[src/rtl/add_arbiter.sv]
`timescale 1ns/1ps
`default_nettype none
// add_arbiter: round-robin arbiter sharing one W-bit adder among N_REQ requesters.
// Rev 1.0 -- initial release.
module add_arbiter #(
  parameter int N_REQ = 4,
  parameter int W     = 4
) (
  input  logic                     clk,
  input  logic                     rst_n,
  input  logic [N_REQ-1:0]         req_valid,
  output logic [N_REQ-1:0]         req_ready,
  input  logic [N_REQ*W-1:0]       req_a,
  input  logic [N_REQ*W-1:0]       req_b,
  output logic                     rsp_valid,
  input  logic                     rsp_ready,
  output logic [W:0]               rsp_y,
  output logic [$clog2(N_REQ)-1:0] rsp_id,
  output logic                     busy,
  output logic [7:0]               txn_count
);

  localparam int IW = $clog2(N_REQ);

  typedef enum logic [1:0] {
    IDLE = 2'd0,
    CALC = 2'd1,
    RESP = 2'd2
  } state_t;

  state_t        state;
  logic [IW-1:0] ptr;
  logic [IW-1:0] win;
  logic [IW-1:0] cand;
  logic          found;
  logic [W-1:0]  sel_a;
  logic [W-1:0]  sel_b;
  logic [W-1:0]  op_a;
  logic [W-1:0]  op_b;

  // Search starts one past the last winner and wraps, so the last winner has lowest priority.
  always_comb begin
    found = 1'b0;
    win   = '0;
    cand  = '0;
    for (int k = 1; k <= N_REQ; k++) begin
      cand = IW'((int'(ptr) + k) % N_REQ);
      if (!found && req_valid[cand]) begin
        found = 1'b1;
        win   = cand;
      end
    end
  end

  always_comb begin
    req_ready = '0;
    sel_a     = '0;
    sel_b     = '0;
    for (int i = 0; i < N_REQ; i++) begin
      if (win == IW'(i)) begin
        sel_a = req_a[i*W +: W];
        sel_b = req_b[i*W +: W];
      end
      req_ready[i] = (state == IDLE) && found && (win == IW'(i));
    end
  end

  always_ff @(posedge clk or negedge rst_n) begin
    if (!rst_n) begin
      state     <= IDLE;
      ptr       <= IW'(N_REQ - 1);
      op_a      <= '0;
      op_b      <= '0;
      rsp_valid <= 1'b0;
      rsp_y     <= '0;
      rsp_id    <= '0;
      busy      <= 1'b0;
      txn_count <= '0;
    end else begin
      case (state)
        IDLE: begin
          if (found) begin
            op_a   <= sel_a;
            op_b   <= sel_b;
            rsp_id <= win;
            ptr    <= win;
            busy   <= 1'b1;
            state  <= CALC;
          end
        end
        CALC: begin
          rsp_y     <= {1'b0, op_a} + {1'b0, op_b};
          rsp_valid <= 1'b1;
          state     <= RESP;
        end
        RESP: begin
          if (rsp_ready) begin
            rsp_valid <= 1'b0;
            busy      <= 1'b0;
            if (txn_count != 8'hFF) begin
              txn_count <= txn_count + 8'd1;
            end
            state <= IDLE;
          end
        end
        default: begin
          rsp_valid <= 1'b0;
          busy      <= 1'b0;
          state     <= IDLE;
        end
      endcase
    end
  end

endmodule
`default_nettype wire

[config.mk]
export PLATFORM = ihp-sg13g2
export DESIGN_NAME = add_arbiter
export DESIGN_NICKNAME = d
export VERILOG_FILES = /design/src/rtl/add_arbiter.sv
export SDC_FILE = /design/constraint.sdc
export NUM_CORES = 1
export LEC_CHECK = 0
export ABC_AREA = 1
export BUFFER_PORTS_ARGS = -buffer_cell sg13g2_buf_2
export CORE_UTILIZATION = 58
export CTS_BUF_LIST = sg13g2_buf_2 sg13g2_buf_4 sg13g2_buf_8
export CTS_CLUSTER_DIAMETER = 100
export DETAILED_ROUTE_END_ITERATION = 8
export PLACE_DENSITY_LB_ADDON = 0.25
export SYNTH_ARGS = -nofsm -noshare
export SYNTH_HDL_FRONTEND = slang
export SYNTH_SLANG_ARGS = --single-unit
[constraint.sdc]
create_clock -name clk -period 3 [get_ports clk]
set_input_delay 0.6 -clock clk [delete_from_list [all_inputs] [get_ports clk]]
set_output_delay 0.6 -clock clk [all_outputs]
set_load 0.02 [all_outputs]
==> results of run 1 <==
[logic make-up (layout without fill, tap and decap cells)]
kind of cell    after synthesis  count (layout)  synth area share (%)
simple gates                147             147                  35.8
compound gates               27              27                  7.85
xor+xnor                     14              14                  6.11
buf+inv                      34             112                  7.58
flops                        29              29                  42.7
[synth_stat cells]
library cell	instances	area [um^2]
and2_1	1	9.07
a21o_1	4	50.8
nor2b_1	9	81.6
nand3_1	34	308
nand4_1	1	10.9
nand3b_1	1	12.7
nor2_2	1	10.9
o21ai_1	3	27.2
inv_1	25	136
inv_4	1	10.9
a22oi_1	1	10.8
buf_4	1	14.5
buf_1	1	7.26
nand2b_1	1	9.07
nor3_1	5	45.4
nand2_1	48	348
and3_1	1	12.7
dfrbpq_1	29	1420
nand2_2	4	43.5
a21oi_1	19	172
nor2_1	41	298
xor2_1	6	87.1
xnor2_1	8	116
buf_8	2	47.2
buf_2	4	36.3
[worst paths after layout]
| check | slack, ns | to | cells past startpoint |
|---|---|---|---|
| setup / recovery | 0.73 | req_ready[2] | 13 |
| hold / removal | 0.29 | rsp_id[1] | 2 |
| setup reg to reg | 1.28 | op_b[3] | 13 |
| hold reg to reg | 0.29 | rsp_id[1] | 2 |
| max in group asynchronous | 1.97 | txn_count[3] | 3 |
| min in group asynchronous | 0.57 | op_a[3] | 1 |
[cell type report]
class / instances / area, um^2 / share of cell area (%)
Multi-Input combinational cell: 188 / 1650 / 41.2
Sequential cell: 29 / 1420 / 35.4
Timing Repair Buffer: 74 / 644 / 16.0
Inverter: 26 / 147 / 3.66
Clock buffer: 9 / 131 / 3.25
Clock inverter: 3 / 16.3 / 0.407
[through the flow]
stage          setup slack [ns]  hold slack (ns)  instances  area [um^2]  util [%]
3_5_place_dp              0.745            0.281        317         3870      71.4
3_3_place_gp              0.724            0.275        317         3870      71.4
4_1_cts                   0.720            0.293        329         4010      74.2
5_1_grt                   0.543            0.308        329         4010      74.2
2_1_floorplan             0.988            0.291        251         3330         -
6_report                  0.735            0.293        329         4010      74.2
[state kept, by name, indices dropped and copies added, names as in the netlist]
register	cells
rsp_id	2
ptr	2
txn_count	8
op_a	4
state	2
busy	1
rsp_valid	1
rsp_y	5
op_b	4
[worst max-delay path, delay by kind of cell (launching register included)]
family        cells  cell delay, ns
buf+inv           3            0.47
flops             1            0.29
simple gates     10            0.68
[metal layers]
metal | part of all wire, % | GRT usage [%] | vias up | wire, um
Metal5 | 0 | 0 | - | 0
Metal4 | 1.4 | 0 | 0 | 87
Metal3 | 42 | 11.4 | 23 | 2610
Metal2 | 56 | 18.9 | 692 | 3460
Metal1 | - | - | 978 | -
==> flow_summary.ini, run 1 <==
[clock_network]
clock-sinks = 29
clk_latency_ns = 0.21
ctsRootBufferMaster = buf_4
clkSlewWorstSetupHoldPaths_ns = 0.03
cts_tree = built
cts_buffers = 9
cts_resized = 0
cts_hold_repair.buffers = 0
cts_max_level = 3
cts_setup_buffers = 0
cts_buffer_depth = 2

[route]
antenna_left = 0
firstDrtPassIters = 4
viasPerCell = 5.15
drc_errors = 0
drtIter0Drc = 51
num_vias = 1693
avgRoutedWirePerCell_um = 18.7
finalWirelength_mm = 6.15

[critical_path]
path_cells = buf_1 -> nand2_1 -> nand2_1 -> nand2_1 -> nand2_2 -> nand2_1 -> nand2_1 -> nand2_1 -> nand2_2 -> buf_1 -> nand2_1 -> nor2_1 -> buf_2
critPathLaunch = ptr[0]
r2r-start = ptr[0]
cpMostUsedCell = nand2_1
setup.worst_path.start_class = flip-flop
end_kind = output port
cp.arrival_ns = 1.67
critical_path_required_ns = 2.40
slowest_stage = dfrbpq_1
critPathMaxStageDelay_ns = 0.29
cp_max_fo = 8
path_class = reg -> out

[placement]
port_buffers = 59
gp_congestion = 0.547
hpwl_mm = 5.14

[timing]
drv_slew = 0
slew_headroom_pct = 89.1
fin_crit_sh_pct = 75.5
tns_ns = 0
finalSetupViolCount = 0
max_freq_mhz = 441
worstMarginPinSlew_ns = 0.273
rsz0062_at_grt = no
drv_fanout = 0
clock_skew_ns = 0.00342
fin_crit_ns = 2.27
finalHoldViolations = 0

[finish]
antenna_cells = 0
layout_commonest_cell = buf_2
nets = 367
area_growth_syn_to_layout_pct = 20.6
drive_gt1_share_pct = 22.5
fillers = 283
mostFrequentLayoutCells = 59 x buf_2, 48 x nand2_1, 41 x nor2_1

[grt]
grt.total_usage_pct = 7.33
first_global_vias = 1730
antenna_found_initial = 0
grt_max_degree = 9
grt_pass1_wl_mm = 10.2
grt_overflow_total = 0

[logic_synthesis]
syn_inst = 251
yosysWarnings = 1
ys_seq_elements = 29
yosysSeqAreaShare_pct = 42.7
yosys.cell_types.count = 25
synth.avg_cell_area_um2 = 13.3
syn_nets = 290
netlist_area_mm2 = 0.00333

[floorplan]
die-height_um = 111
io_pins = 60
die_area_mm2 = 0.0123
start_util_pct = 61.5
core_mm2 = 0.00541
num_rows = 19
num_tap_cells = 0
die_w_um = 111

[run_status]
status = completed

[job]
cap_violations = 0

[min_path]
holdCritPathClass = reg -> reg
hp-start = rsp_id[1]
Power of run 1 is not shown: default switching activity piles up to over one toggle a cycle in this logic, so the estimate is an artifact.
==> inputs of run 2 (changes only) <==
- CORE_UTILIZATION: 58 -> 49
- clock period: 3 -> 1.8 ns (I/O delays scaled with it)
==> run 2 against run 1 <==
  * Hold slack worse by 0.0050 ns
  * Routed wire length is 3.9% higher
  * Global-route usage is 0.67 points lower
  * First-iteration DRC count is 43% higher
  * Setup slack worse by 0.61 ns
  * Critical path depth is 3 lower
  * Flip-flop and latch count stayed put
  * Die area is 12% higher
  * Non-clock buffer count is 6 higher
  * Sequential share of layout area is 0.65 points lower
  * Critical path type unchanged
  * Critical endpoint unchanged
  * Largest cell class unchanged
==> flow_summary.ini, run 2 (synthesized netlist as in run 1, its figures left out) <==
[finish]
antenna_cells = 0
largest_register = txn_count
area_growth_syn_to_layout_pct = 23.0
mostFrequentLayoutCells = 60 x buf_2, 45 x nand2_1, 39 x nor2_1
final_core_util_pct = 62.8
reg_top3 = txn_count (8), rsp_y (5)
finalNonFillerCells = 335
largest_reg_flops = 8
layout_commonest_cell = buf_2
drive_gt1_share_pct = 24.8
fillers = 386
nets = 373

[placement]
port_buffers = 59
gp_congestion = 0.566
pre_cts_slack_ns = 0.207
place_inst = 320
hpwl_mm = 5.30

[route]
firstDrtPassIters = 4
finalWirelength_mm = 6.39
wl_metal3_mm = 2.92
num_vias = 1763
viasPerCell = 5.26
drtIter0Drc = 73
drc_errors = 0
metal2Wirelength_mm = 3.28
antenna_left = 0
avgRoutedWirePerCell_um = 19.1
metal4_length_um = 185

[clock_network]
cts_max_level = 3
ctsRootBufferMaster = buf_4
clkSlewWorstSetupHoldPaths_ns = 0.03
clock-sinks = 29
cts_tree = built
cts_buffer_depth = 2
clk_latency_ns = 0.21
cts_buffers = 9

[critical_path]
setup.worst_path.start_class = flip-flop
cp_max_fo = 8
end_kind = output port
critical_path_required_ns = 1.44
slowest_stage = dfrbpq_2
cpMostUsedCell = nand2_1
path_class = reg -> out
cp.arrival_ns = 1.31
critPathMaxStageDelay_ns = 0.21
timing.reg2reg.setup_slack_ns = 0.26
path_cells = buf_4 -> nand2_1 -> nand2_1 -> nor2_2 -> nand4_1 -> nand3_1 -> buf_2 -> nand2_1 -> nor2_1 -> buf_2

[timing]
slew_headroom_pct = 88.5
fin_crit_ns = 1.67
finalSetupViolCount = 0
fin_crit_sh_pct = 92.9
drv_fanout = 0
tns_ns = 0
worstMarginPinSlew_ns = 0.290
drv_slew = 0
worst_slack_ns = 0.128
max_freq_mhz = 598
clock_skew_ns = 0.00475
finalHoldViolations = 0

[job]
cap_violations = 0

[floorplan]
die-height_um = 117
num_tap_cells = 0
num_rows = 21
start_util_pct = 51.1
io_pins = 60
die_area_mm2 = 0.0138
core_mm2 = 0.00652
die_w_um = 117

[grt]
grt_overflow_total = 0
grt_pass1_wl_mm = 10.6
grt.total_usage_pct = 6.66
antenna_found_initial = 0
first_global_vias = 1885
grt_max_degree = 9

[run_status]
status = completed

[min_path]
holdCritPathClass = reg -> reg
-- run 2: cell count changes in the layout (fill, tap and decap cells not counted), moves of 2 or more --
cell / delta
nand2_1: -3
nor2_2: +2
nand2_2: +3
nor2_1: -2
buf_4: +2
buf_1: +3
-- run 2: worst paths after layout --
check                                  start            to  depth (start not counted)
worst min register to register  txn_count[4]  txn_count[4]                          1
max in group asynchronous              rst_n       op_b[2]                          2
worst min-delay path            txn_count[4]  txn_count[4]                          1
worst max-delay path                  ptr[0]  req_ready[2]                         10
min in group asynchronous              rst_n       op_a[3]                          1
worst max register to register        ptr[0]       op_a[2]                         13
-- run 2: metal layers --
metal / share of wire (%) / GRT usage [%] / vias up
Metal3: 46 / 11.0 / 27
Metal1: - / - / 989
Metal5: 0 / 0 / -
Metal4: 2.9 / 0.379 / 0
Metal2: 51 / 15.9 / 747
-- run 2: cell type report --
type / instances / area (um^2) / area share (%)
multi-input combinational: 188 / 1670 / 40.9
sequential: 29 / 1420 / 34.8
timing repair buffer: 80 / 704 / 17.2
inverter: 26 / 147 / 3.59
clock buffer: 9 / 131 / 3.19
clock inverter: 3 / 16.3 / 0.399
-- run 2: critical path, delay by kind of cell, from the launching register on --
kind	cells	cell delay (ns)
buffers and inverters	3	0.31
flip-flops	1	0.21
AND/OR/NAND/NOR	7	0.59
-- run 2: per-stage QoR --
stage / hold WS, ns / instance area (um^2)
global placement: 0.278 / 3900
detailed placement: 0.278 / 3900
CTS: 0.289 / 4050
finish: 0.288 / 4090
global route: 0.303 / 4090
floorplan: 0.291 / 3330
-- run 2: what timing repair did --
action,in CTS,in global routing
setup endpoints to repair,2,4
gates resized for setup,1,7
hold buffers,0,0
setup buffers,0,3
pin swaps,0,1
endpoints found under the hold margin,0,0
Power of run 2 is left out for the same reason.
